==> config.mk <==
export PLATFORM = ihp-sg13g2
export DESIGN_NAME = serial_frame_ctrl
export DESIGN_NICKNAME = d
export VERILOG_FILES = /design/src/rtl/serial_link_pkg.sv /design/src/rtl/serial_sync_edge.sv /design/src/rtl/serial_frame_ctrl.sv
export SDC_FILE = /design/constraint.sdc
export NUM_CORES = 1
export LEC_CHECK = 0
export BUFFER_PORTS_ARGS = -buffer_cell sg13g2_buf_4
export CAP_MARGIN = 20
export CORE_ASPECT_RATIO = 1.4
export CORE_MARGIN = 24
export CORE_UTILIZATION = 40
export CTS_CLUSTER_DIAMETER = 150
export DETAILED_ROUTE_END_ITERATION = 8
export MAX_ROUTING_LAYER = Metal4
export PLACE_DENSITY = 0.58
export REMOVE_ABC_BUFFERS = 1
export SLEW_MARGIN = 30
export SYNTH_ARGS = -nofsm -noshare
export SYNTH_HDL_FRONTEND = slang
export SYNTH_HIERARCHICAL = 1
export SYNTH_SLANG_ARGS = --single-unit
==> constraint.sdc <==
create_clock -name CLK -period 3.5 [get_ports CLK]
set_input_delay 0.175 -clock CLK [delete_from_list [all_inputs] [get_ports CLK]]
set_output_delay 0.175 -clock CLK [all_outputs]
set_load 0.02 [all_outputs]
==> src/rtl/serial_link_pkg.sv <==
// Shared types and constants for the serial target-link frame controller.
// Optional feature macro: SERIAL_PARITY_EN (adds a trailing even-parity bit).
package serial_link_pkg;

  // Frame assembly FSM states; encoding is visible on the debug state port.
  typedef enum logic [1:0] {
    IDLE  = 2'd0,
    RECV  = 2'd1,
    CHECK = 2'd2
  } state_t;

`ifdef SERIAL_PARITY_EN
  // Eight payload bits followed by one even-parity bit.
  localparam int FRAME_BITS = 9;
`else
  localparam int FRAME_BITS = 8;
`endif

  // Bit counter width; large enough for FRAME_BITS in either build.
  localparam int COUNT_W = 4;

  localparam logic [3:0] SIZE_RST  = 4'hF;
  localparam logic [3:0] COLOR_RST = 4'hF;

endpackage

==> src/rtl/serial_sync_edge.sv <==
// Synchroniser and rising-edge detector for the asynchronous RCLK/RDATA pair.
// Both inputs run through identical chains so the data bit stays aligned with
// the clock edge it belongs to. Edge pulse and bit are registered outputs.
module serial_sync_edge #(
  parameter int SYNC_STAGES = 2
) (
  input  logic i_clk,
  input  logic i_reset,
  input  logic i_rclk,
  input  logic i_rdata,
  output logic o_edge,
  output logic o_bit
);

  logic [SYNC_STAGES-1:0] r_rclk_sync;
  logic [SYNC_STAGES-1:0] r_rdata_sync;
  logic                   r_rclk_prev;
  logic                   r_edge;
  logic                   r_bit;
  logic                   w_rclk_last;
  logic                   w_rdata_last;
  logic                   w_rise;

  assign w_rclk_last  = r_rclk_sync[SYNC_STAGES-1];
  assign w_rdata_last = r_rdata_sync[SYNC_STAGES-1];
  assign w_rise       = w_rclk_last & ~r_rclk_prev;

  // Synchroniser chains keep shifting during reset, and the previous-value
  // register keeps tracking, so an edge already in flight when reset is
  // released is absorbed instead of being reported as data.
  always_ff @(posedge i_clk) begin
    r_rclk_sync  <= {r_rclk_sync[SYNC_STAGES-2:0], i_rclk};
    r_rdata_sync <= {r_rdata_sync[SYNC_STAGES-2:0], i_rdata};
    r_rclk_prev  <= w_rclk_last;
  end

  // Registered edge pulse with the data bit sampled in the same cycle.
  always_ff @(posedge i_clk) begin
    if (i_reset) begin
      r_edge <= 1'b0;
      r_bit  <= 1'b0;
    end else begin
      r_edge <= w_rise;
      r_bit  <= w_rdata_last;
    end
  end

  assign o_edge = r_edge;
  assign o_bit  = r_bit;

endmodule

==> src/rtl/serial_frame_ctrl.sv <==
// Serial target-link frame controller: assembles LSB-first frames from the
// synchronised RCLK/RDATA pair, resynchronises on an idle timeout, and
// publishes SIZE/COLOR to the steering logic.
// Optional feature macro: SERIAL_PARITY_EN (9-bit frames with even parity).
//
// Handshake: NEW_DATA is a level meaning "SIZE/COLOR hold an unconsumed
// frame". The consumer raises ACK for a cycle while NEW_DATA=1; NEW_DATA and
// OVERRUN clear on the following edge. ACK with NEW_DATA=0 is ignored. If a
// commit lands in the same cycle as ACK, the commit wins: the new frame is
// published, NEW_DATA stays 1 and OVERRUN is set.
module serial_frame_ctrl
  import serial_link_pkg::*;
#(
  parameter int IDLE_TIMEOUT = 50000,
  parameter int SYNC_STAGES  = 2
) (
  input  logic       CLK,
  input  logic       RESET,
  input  logic       RCLK,
  input  logic       RDATA,
  input  logic       ACK,
  output logic [3:0] SIZE,
  output logic [3:0] COLOR,
  output logic       NEW_DATA,
  output logic       OVERRUN,
  output logic       FRAME_ERR,
  output logic [7:0] ERR_COUNT,
  output logic [1:0] DBG_STATE
);

  localparam int                IDLE_W   = $clog2(IDLE_TIMEOUT + 1);
  localparam logic [IDLE_W-1:0] IDLE_MAX = IDLE_W'(IDLE_TIMEOUT);

  state_t                  r_state;
  state_t                  w_state_nxt;
  logic [COUNT_W-1:0]      r_count;
  logic [FRAME_BITS-1:0]   r_shift;
  logic [IDLE_W-1:0]       r_idle;
  logic [3:0]              r_size;
  logic [3:0]              r_color;
  logic                    r_new_data;
  logic                    r_overrun;
  logic                    r_frame_err;
  logic [7:0]              r_err_count;

  logic                    w_edge;
  logic                    w_bit;
  logic                    w_store;
  logic                    w_commit;
  logic                    w_frame_err;
  logic                    w_frame_ok;
  logic                    w_timeout;

  serial_sync_edge #(
    .SYNC_STAGES(SYNC_STAGES)
  ) u_sync (
    .i_clk   (CLK),
    .i_reset (RESET),
    .i_rclk  (RCLK),
    .i_rdata (RDATA),
    .o_edge  (w_edge),
    .o_bit   (w_bit)
  );

`ifdef SERIAL_PARITY_EN
  // Even parity: the XOR over payload and parity bit must be zero.
  assign w_frame_ok = ~(^r_shift);
`else
  assign w_frame_ok = 1'b1;
`endif

  assign w_timeout = (r_idle == IDLE_MAX);

  // State register.
  always_ff @(posedge CLK) begin
    if (RESET) r_state <= IDLE;
    else       r_state <= w_state_nxt;
  end

  // Next-state and per-cycle control decode; a stalled frame times out before
  // any coincident edge is considered.
  always_comb begin
    w_state_nxt = r_state;
    w_store     = 1'b0;
    w_commit    = 1'b0;
    w_frame_err = 1'b0;
    case (r_state)
      IDLE: begin
        if (w_edge) begin
          w_store     = 1'b1;
          w_state_nxt = RECV;
        end
      end
      RECV: begin
        if (w_timeout) begin
          w_frame_err = 1'b1;
          w_state_nxt = IDLE;
        end else if (w_edge) begin
          w_store = 1'b1;
          if (r_count == COUNT_W'(FRAME_BITS - 1)) w_state_nxt = CHECK;
        end
      end
      CHECK: begin
        w_state_nxt = IDLE;
        if (w_frame_ok) w_commit    = 1'b1;
        else            w_frame_err = 1'b1;
      end
      default: w_state_nxt = IDLE;
    endcase
  end

  // Frame assembly: bit shift-in, bit count, and mid-frame idle counter.
  always_ff @(posedge CLK) begin
    if (RESET) begin
      r_shift <= '0;
      r_count <= '0;
      r_idle  <= '0;
    end else begin
      if (w_store) begin
        for (int i = 0; i < FRAME_BITS; i++) begin
          if (r_count == COUNT_W'(i)) r_shift[i] <= w_bit;
        end
        r_count <= r_count + COUNT_W'(1);
      end else if (w_state_nxt == IDLE) begin
        r_count <= '0;
      end
      if (w_edge || (r_state != RECV)) r_idle <= '0;
      else if (!w_timeout)             r_idle <= r_idle + IDLE_W'(1);
    end
  end

  // Published outputs, consumer handshake, and error reporting.
  always_ff @(posedge CLK) begin
    if (RESET) begin
      r_size      <= SIZE_RST;
      r_color     <= COLOR_RST;
      r_new_data  <= 1'b0;
      r_overrun   <= 1'b0;
      r_frame_err <= 1'b0;
      r_err_count <= 8'h00;
    end else begin
      if (w_commit) begin
        r_size     <= r_shift[7:4];
        r_color    <= r_shift[3:0];
        r_new_data <= 1'b1;
        if (r_new_data) r_overrun <= 1'b1;
      end else if (ACK && r_new_data) begin
        r_new_data <= 1'b0;
        r_overrun  <= 1'b0;
      end
      r_frame_err <= w_frame_err;
      if (w_frame_err && (r_err_count != 8'hFF)) r_err_count <= r_err_count + 8'h01;
    end
  end

  assign SIZE      = r_size;
  assign COLOR     = r_color;
  assign NEW_DATA  = r_new_data;
  assign OVERRUN   = r_overrun;
  assign FRAME_ERR = r_frame_err;
  assign ERR_COUNT = r_err_count;
  assign DBG_STATE = r_state;

endmodule

==> results_dict.tcl, run 1 <==
set metrics [dict create \
    status "finished clean" \
    yosysWarningCount 4 \
    max_slew.worst_pin.slew_ns 0.3413 \
    end_kind "register" \
    pre_cts_slack_ns 2.141 \
    track_usage 0.05760 \
    finalHoldViolCount 0 \
    worstPathArrival_ns 1.47 \
    synth_seq_cells 56 \
    n_antenna_cell 0 \
    yosysSeqAreaShare 0.5818 \
    place_area_mm2 0.005461 \
    setup_ws_ns 2.131 \
    post-dp-hpwl_um 5336 \
    clk_path_buf_depth 2 \
    p_leak_nw 383.2 \
    synth_area_mm2 0.004716 \
    area.sequential_mm2 0.002743 \
    pwr-share-clk 0.202 \
    clkTransAtPathRegs_ns 0.05 \
    switching_power_mw 0.1450 \
    cpMostUsedCell "or4_1" \
    cellPowerDensity_mw_per_mm2 195.7 \
    rows 33 \
    nFillCells 675 \
    crit_slowest_cell "or4_1" \
    tap_cells 0 \
    min_path_type "input pin to register" \
    grt_pass1_vias 1874 \
    post_cts.repair.setup_buffers 0 \
    syn_inst 248 \
    ctsResizeCount 0 \
    swShare 0.1317 \
    io_pins 26 \
    p_seq_frac 0.777 \
    max_slew_margin 0.8639 \
    period_needed_ns 1.369 \
    setup_viol 0 \
    totalWireLength_um 6803 \
    vias_per_cell 5.112 \
    maxCapViolCount 0 \
    final_cell_mix "dfrbpq_1, tiehi, buf_4, nor2_1, mux2_1" \
    grt_pass1_wl_um 11300 \
    worst-path-max-fanout 8 \
    syn_to_final_growth_pct 19.28 \
    dieHeight_um 176.5 \
    intPower_mw 0.9553 \
    vdd_ir_drop_max_mv 1.267 \
    design_area_mm2 0.005625 \
    grt_setup_unrepaired "no" \
    gp_congestion 0.5996 \
    fanout_violations 0 \
    multi_input_area_mm2 0.001809 \
    critical_path_class "register to register" \
    syn_avg_cell_area_um2 19.01 \
    post-route-period-util 0.3912 \
    antenna_left 0 \
    fmax_ghz 0.7304 \
    port_buffers 25 \
    core_area_mm2 0.01144 \
    drcViolationCount 0 \
    crit_path_start_kind "register" \
    clock_skew_ns 0.005575 \
    wl_per_cell_um 20.01 \
    grt_start_max_net_pins 9 \
    dieArea_mm2 0.02466 \
    drive_above_1_share 0.1118 \
    start_util 0.4123 \
    cts-root-buf "buf_4" \
    fin_util 0.4918 \
    slew_viol_final 0 \
    antenna_found_initial 0 \
    htree_levels 3 \
    cp_cell_sequence "or2_1 > or4_1 > or4_1 > buf_1 > or3_1 > a21oi_1" \
    first_pass_iters 4 \
    grt-ovfl-total 0 \
    clock-sinks 56 \
    insertion_delay_ns 0.24 \
    nets 347 \
    via_count 1738 \
    tritoncts "built" \
    required_ns 3.60 \
    combPwrFrac 0.021 \
    die_w_um 139.8 \
    numCtsBuffers 9 \
    holdWs_ns 0.1720 \
    drtIter0Drc 85 \
    yosysUniqueCellTypes 30 \
    finalSetupTns_ns 0 \
    cpPeakStageDelay_ns 0.26 \
]
[through the flow]
| stage | instances | power, mW |
|---|---|---|
| 2_1_floorplan | 294 | 0.8783 |
| 3_3_place_gp | 329 | 0.8881 |
| 3_5_place_dp | 329 | 0.8884 |
| 4_1_cts | 338 | 1.110 |
| 5_1_grt | 340 | 1.140 |
| 6_report | 340 | 1.101 |
[power groups by stage]
stage / sequential [mW] / combinational (mW) / clock, mW
floorplan: 0.867 / 0.0118 / 0
global placement: 0.867 / 0.0214 / 0
detailed placement: 0.867 / 0.0216 / 0
CTS: 0.854 / 0.0215 / 0.234
global route: 0.853 / 0.0272 / 0.259
finish: 0.855 / 0.0234 / 0.222
[layout make-up]
type                    count  share of cell area
flip-flops and latches     56              0.4877
multi-input cells         170              0.3216
repair buffers             37             0.08323
tie cells                  56             0.07226
clock buffers               9             0.02323
inverters                  12             0.01194
[sequential cells by signal, indices dropped and copies added (netlist names), 2 cells and up]
| name | cells |
|---|---|
| DBG_STATE | 2 |
| SIZE | 4 |
| r_idle | 16 |
| u_sync/r_rclk_sync | 2 |
| u_sync/r_rdata_sync | 2 |
| r_shift | 8 |
| r_count | 4 |
| ERR_COUNT | 8 |
| COLOR | 4 |
[Yosys cell counts]
cell / instances / area, um2
dfrbpq_1: 56 / 2743
nor2_1: 24 / 174.2
mux2_1: 16 / 290.3
or2_1: 15 / 136.1
nor2b_1: 14 / 127.0
nand2_1: 12 / 87.09
a21oi_1: 11 / 99.79
inv_1: 11 / 59.88
xnor2_1: 11 / 159.7
nand3_1: 10 / 90.72
nor3_1: 10 / 90.72
o21ai_1: 7 / 63.50
buf_1: 6 / 43.55
nand4_1: 6 / 65.32
nor4_1: 6 / 65.32
xor2_1: 6 / 87.09
or3_1: 5 / 63.50
nand2b_1: 3 / 27.22
nand3b_1: 3 / 38.10
or4_1: 3 / 43.55
and2_1: 2 / 18.14
nor3_2: 2 / 32.66
tiehi: 2 / 14.52
a221oi_1: 1 / 14.52
a22oi_1: 1 / 10.85
and3_1: 1 / 12.70
buf_4: 1 / 14.52
buf_8: 1 / 23.59
inv_2: 1 / 7.258
or2_2: 1 / 10.89
[path summary, 6_finish.rpt]
check / to / slack (ns) / startpoint / cells after the start
worst max-delay path: ERR_COUNT[4]$_SDFFE_PP0P_ / 2.13 / r_idle[11]$_SDFFE_PP0N_ / 6
worst min-delay path: NEW_DATA$_SDFFE_PP0P_ / 0.17 / ACK / 4
worst max register to register: ERR_COUNT[4]$_SDFFE_PP0P_ / 2.13 / r_idle[11]$_SDFFE_PP0N_ / 6
worst min register to register: u_sync/r_rdata_sync[1]$_DFF_P_ / 0.20 / u_sync/r_rdata_sync[0]$_DFF_P_ / 0
[kinds of logic (layout without fill, tap and decap cells)]
group | after synthesis | in the layout | synth area share
muxes | 16 | 16 | 0.06156
buffers and inverters | 20 | 58 | 0.03155
and+or+nand+nor | 117 | 117 | 0.2297
DFF | 56 | 56 | 0.5818
xor gates and xnor gates | 17 | 17 | 0.05233
AOI/OAI and AO/OA | 20 | 20 | 0.04001
other | 2 | 56 | 0.003078
[what timing repair did]
action	CTS	global route
hold endpoints to repair	0	2
hold buffers	0	2
setup endpoints to repair	0	0
[worst max-delay path: cells and delay by family (launching register included)]
kind | cells | cell delay, ns
and+or+nand+nor | 4 | 0.78
DFF | 1 | 0.22
buffers and inverters | 1 | 0.16
AOI/OAI and AO/OA | 1 | 0.08
[per-layer routing]
metal | global-route usage | routed length (um)
Metal3 | 0.05681 | 2671
Metal4 | 0 | 43
Metal2 | 0.1162 | 4087
Metal5 | - | 0
(Power assumes the default switching activity.)
==> run 2: changes to the inputs <==
==> constraint.sdc (replaced) <==
create_clock -name CLK -period 1.3 [get_ports CLK]
set_input_delay 0.065 -clock CLK [delete_from_list [all_inputs] [get_ports CLK]]
set_output_delay 0.065 -clock CLK [all_outputs]
set_load 0.02 [all_outputs]
==> results_dict.tcl, run 2 (synthesis results as in run 1) <==
set metrics [dict create \
    finalHoldViolCount 0 \
    n_antenna_cell 0 \
    core_area_mm2 0.01144 \
    antenna_left 0 \
    cp_num_buf_inv 1 \
    rows 33 \
    worst-path-max-fanout 5 \
    drt-metal2-wl_um 4169 \
    crit_path_start_kind "register" \
    track_usage 0.05782 \
    top_register "r_idle" \
    worstPathArrival_ns 1.33 \
    dieHeight_um 176.5 \
    syn_to_final_growth_pct 24.43 \
    insertion_delay_ns 0.23 \
    cts-root-buf "buf_4" \
    cpMostUsedCell "or4_1" \
    via_count 1805 \
    grt_pass1_vias 1882 \
    cp_cell_sequence "or2_1 > or4_1 > or4_1 > buf_2 > or3_1 > a21oi_1" \
    area.sequential_mm2 0.002745 \
    clkTransAtPathRegs_ns 0.05 \
    clock-sinks 56 \
    min_path_type "input pin to register" \
    clock_skew_ns 0.003927 \
    io_pins 26 \
    worstRegToRegCells 6 \
    maxCapViolCount 0 \
    port_buffers 25 \
    tap_cells 0 \
    route.metal3.wl_um 2755 \
    vdd_ir_drop_max_mv 4.433 \
    multi_input_area_mm2 0.001814 \
    reg2reg_slack_ns 0.08 \
    nFillCells 684 \
    wl_per_cell_um 19.26 \
    crit_cells 6 \
    post-dp-hpwl_um 5463 \
    mostFrequentLayoutCell "tiehi" \
    nets 371 \
    largest_register_ffs 16 \
    antenna_found_initial 0 \
    tritoncts "built" \
    required_ns 1.41 \
    max_slew.worst_pin.slew_ns 0.3014 \
    dieArea_mm2 0.02466 \
    vias_per_cell 4.959 \
    period_needed_ns 1.219 \
    setup_viol 0 \
    wl_metal4_um 86 \
    fanout_violations 0 \
    slew_viol_final 0 \
    totalWireLength_um 7011 \
    p_leak_nw 368.9 \
    cpPeakStageDelay_ns 0.24 \
    htree_levels 3 \
    grt_start_max_net_pins 9 \
    holdWs_ns 0.05619 \
    start_util 0.4123 \
    finalSetupTns_ns 0 \
    final_cell_mix "tiehi, dfrbpq_1, buf_4, buf_1, nor2_1" \
    min_path_cells 4 \
    grt-ovfl-total 0 \
    crit_family "simple AND/OR/NAND/NOR gates" \
    end_kind "register" \
    cellPowerDensity_mw_per_mm2 506.1 \
    critical_path_class "register to register" \
    fmax_ghz 0.8203 \
    grt_setup_unrepaired "yes" \
    drive_above_1_share 0.1236 \
    grt_pass1_wl_um 11470 \
    crit_slowest_cell "or4_1" \
    post-route-period-util 0.9378 \
    drtIter0Drc 103 \
    clk_path_buf_depth 2 \
    die_w_um 139.8 \
    gp_congestion 0.6017 \
    status "finished clean" \
    max_slew_margin 0.8798 \
    drcViolationCount 0 \
    topRoutingLayerUsed "Metal4" \
    first_pass_iters 4 \
    numCtsBuffers 9 \
]
run 2: cell type report:
cell class,count,share of cell area
clock buffers,9,0.02226
inverters,12,0.01144
multi-input cells,170,0.3092
flip-flops and latches,56,0.4678
tie cells,56,0.06926
repair buffers,61,0.1200
run 2: power breakdown:
| part | switching [mW] | total (mW) | internal (mW) |
|---|---|---|---|
| Combinational | 0.0439 | 0.0690 | 0.0251 |
| Clock | 0.345 | 0.601 | 0.256 |
| Sequential | 0.00446 | 2.30 | 2.29 |
run 2: routing by layer:
metal,track usage,vias up
Metal1,-,1063
Metal2,0.1141,729
Metal3,0.05897,13
Metal4,0,0
Metal5,-,-
run 2: final timing paths:
path | startpoint | to
hold / removal | ACK | NEW_DATA$_SDFFE_PP0P_
setup / recovery | r_idle[1]$_SDFFE_PP0N_ | ERR_COUNT[4]$_SDFFE_PP0P_
setup reg to reg | r_idle[1]$_SDFFE_PP0N_ | ERR_COUNT[4]$_SDFFE_PP0P_
hold reg to reg | u_sync/r_rclk_sync[0]$_DFF_P_ | u_sync/r_rclk_sync[1]$_DFF_P_
run 2: timing repair:
| item | 4_1_cts | 5_1_grt |
|---|---|---|
| hold buffers | 3 | 0 |
| resized for setup | 0 | 5 |
| hold endpoints to repair | 4 | 0 |
| setup buffers | 0 | 6 |
| endpoints found under the setup margin | 0 | 16 |
run 2: stage by stage:
step | setup WS [ns] | area, um2 | power, mW | std cells | utilization
2_1_floorplan | 0.1108 | 5026 | 2.365 | 294 | -
3_3_place_gp | 0.06730 | 5603 | 2.394 | 346 | 0.4899
3_5_place_dp | 0.04169 | 5603 | 2.394 | 346 | 0.4899
4_1_cts | 0.02557 | 5782 | 3.000 | 358 | 0.5056
5_1_grt | -0.03741 | 5868 | 3.068 | 364 | 0.5131
6_report | 0.08088 | 5868 | 2.969 | 364 | 0.5131
run 2: worst register-to-register path, stage delays in order (launching register included):
cell and delay (ns):
dfrbpq_1 0.19, or2_1 0.11, or4_1 0.23, or4_1 0.24
buf_2 0.12, or3_1 0.13, a21oi_1 0.07
==> run 3: changes to the inputs <==
--- a/config.mk
+++ b/config.mk
@@ -13,9 +13,8 @@
 export CTS_CLUSTER_DIAMETER = 150
 export DETAILED_ROUTE_END_ITERATION = 8
 export MAX_ROUTING_LAYER = Metal4
-export PLACE_DENSITY = 0.58
+export PLACE_DENSITY = 0.6
 export REMOVE_ABC_BUFFERS = 1
-export SLEW_MARGIN = 30
 export SYNTH_ARGS = -nofsm -noshare
 export SYNTH_HDL_FRONTEND = slang
 export SYNTH_HIERARCHICAL = 1
==> constraint.sdc (replaced) <==
create_clock -name CLK -period 1.11 [get_ports CLK]
set_input_delay 0.0555 -clock CLK [delete_from_list [all_inputs] [get_ports CLK]]
set_output_delay 0.0555 -clock CLK [all_outputs]
set_load 0.02 [all_outputs]
==> results_dict.tcl, run 3 (synthesis results as in run 1) <==
set metrics [dict create \
    clkTransAtPathRegs_ns 0.05 \
    first_pass_iters 4 \
    maxCapViolCount 0 \
    critical_path_class "register to register" \
    drive_above_1_share 0.1781 \
    clock-sinks 56 \
    tritoncts "built" \
    period_needed_ns 1.189 \
    via_count 1904 \
    switching_power_mw 0.4594 \
    post-dp-hpwl_um 5741 \
    nets 400 \
    fmax_ghz 0.8412 \
    required_ns 1.20 \
    pre_cts_slack_ns -0.06961 \
    final_cell_mix "tiehi, dfrbpq_1, buf_1, buf_4, nor2_1" \
    cts-root-buf "buf_4" \
    antenna_left 0 \
    grt_pass1_wl_um 12520 \
    setup_viol 18 \
    worstRegToRegCells 6 \
    post-route-period-util 1.071 \
    clk_path_buf_depth 2 \
    grt_setup_unrepaired "yes" \
    worstPathArrival_ns 1.28 \
    cpPeakStageDelay_ns 0.23 \
    crit_slowest_cell "or4_1" \
    finalHoldViolCount 0 \
    max_slew.worst_pin.slew_ns 0.2964 \
    setup_ws_ns -0.07872 \
    core_area_mm2 0.01144 \
    gp_congestion 0.6048 \
    totalWireLength_um 7525 \
    dieArea_mm2 0.02466 \
    p_seq_frac 0.774 \
    numCtsBuffers 9 \
    port_buffers 25 \
    htree_levels 3 \
    clock_skew_ns 0.002376 \
    track_usage 0.06254 \
    syn_to_final_growth_pct 31.78 \
    min_path_type "input pin to register" \
    grt_pass1_vias 2026 \
    top_register "r_idle" \
    nFillCells 642 \
    status "finished with violations" \
    drcViolationCount 0 \
    insertion_delay_ns 0.23 \
    n_antenna_cell 0 \
    combPwrFrac 0.024 \
    grt_start_max_net_pins 9 \
    crit_cells 6 \
    intPower_mw 3.017 \
    wl_per_cell_um 19.15 \
    antenna_found_initial 0 \
    mostFrequentLayoutCell "tiehi" \
    grt-ovfl-total 0 \
    violations "setup timing" \
    fanout_violations 0 \
    pwr-share-clk 0.201 \
    end_kind "register" \
    io_pins 26 \
    cp_cell_sequence "or2_1 > or4_1 > nor3_2 > buf_2 > nand3_1 > a221oi_1" \
    max_slew_margin 0.8818 \
    vias_per_cell 4.845 \
    tap_cells 0 \
    worst-path-max-fanout 3 \
    rows 33 \
    slew_viol_final 0 \
    swShare 0.1321 \
    place_area_mm2 0.005773 \
    vdd_ir_drop_max_mv 6.291 \
    min_path_cells 2 \
    cp_num_buf_inv 1 \
    design_area_mm2 0.006214 \
    start_util 0.4123 \
    crit_path_start_kind "register" \
    largest_register_ffs 16 \
    crit_family "simple AND/OR/NAND/NOR gates" \
    drtIter0Drc 92 \
    die_w_um 139.8 \
    p_leak_nw 354.7 \
    dieHeight_um 176.5 \
    cellPowerDensity_mw_per_mm2 559.5 \
]
-- run 3: path summary, 6_finish.rpt --
kind	from	to	slack (ns)
setup reg to reg	r_idle[11]$_SDFFE_PP0N_	ERR_COUNT[6]$_SDFFE_PP0P_	-0.08
hold / removal	RESET	SIZE[1]$_SDFFE_PP1P_	0.03
setup / recovery	r_idle[11]$_SDFFE_PP0N_	ERR_COUNT[6]$_SDFFE_PP0P_	-0.08
hold reg to reg	u_sync/r_rdata_sync[0]$_DFF_P_	u_sync/r_rdata_sync[1]$_DFF_P_	0.20
-- run 3: stage by stage --
step                std cells  hold slack, ns  total power [mW]  TNS (ns)    util
floorplan                 294         0.08773             2.769   -0.8399       -
global placement          370          0.1476             2.803   -0.7431  0.5048
detailed placement        370          0.1481             2.804   -0.9753  0.5048
CTS                       388         0.01344             3.511   -0.6275  0.5343
global route              393        0.009949             3.586    -2.375  0.5434
finish                    393         0.02913             3.477   -0.5520  0.5434
-- run 3: final cells by class --
class	instances	area (um2)	share of cell area
Inverter	12	67.13	0.01080
Timing Repair Buffer	90	923.5	0.1486
Multi-Input combinational cell	170	1940	0.3121
Clock buffer	9	130.6	0.02102
Sequential cell	56	2747	0.4420
Tie cell	56	406.4	0.06540
-- run 3: power by group through the flow --
| stage | registers (mW) | logic (mW) | clock network [mW] |
|---|---|---|---|
| after floorplan | 2.73 | 0.0370 | 0 |
| after global placement | 2.73 | 0.0741 | 0 |
| after detailed placement | 2.73 | 0.0745 | 0 |
| after CTS | 2.69 | 0.0827 | 0.739 |
| after global routing | 2.69 | 0.0963 | 0.803 |
| final | 2.69 | 0.0851 | 0.700 |
-- run 3: repair_timing --
action / in CTS / in global routing
setup buffers: 6 / 5
setup endpoints to repair: 21 / 32
pin swaps: 18 / 11
hold endpoints to repair: 5 / 0
hold buffers: 3 / 0
gates resized for setup: 16 / 12
-- run 3: worst register-to-register path: cells and delay by family, from the launching register on --
kind | cells | stage delay, ns
simple gates | 4 | 0.58
flops | 1 | 0.19
compound gates | 1 | 0.16
buf+inv | 1 | 0.13
-- run 3: layer usage --
metal / track usage / wire length [um] / vias up
Metal5: - / 0 / -
Metal4: 0 / 49 / 0
Metal3: 0.06169 / 2700 / 14
Metal2: 0.1262 / 4774 / 762
Metal1: - / - / 1128
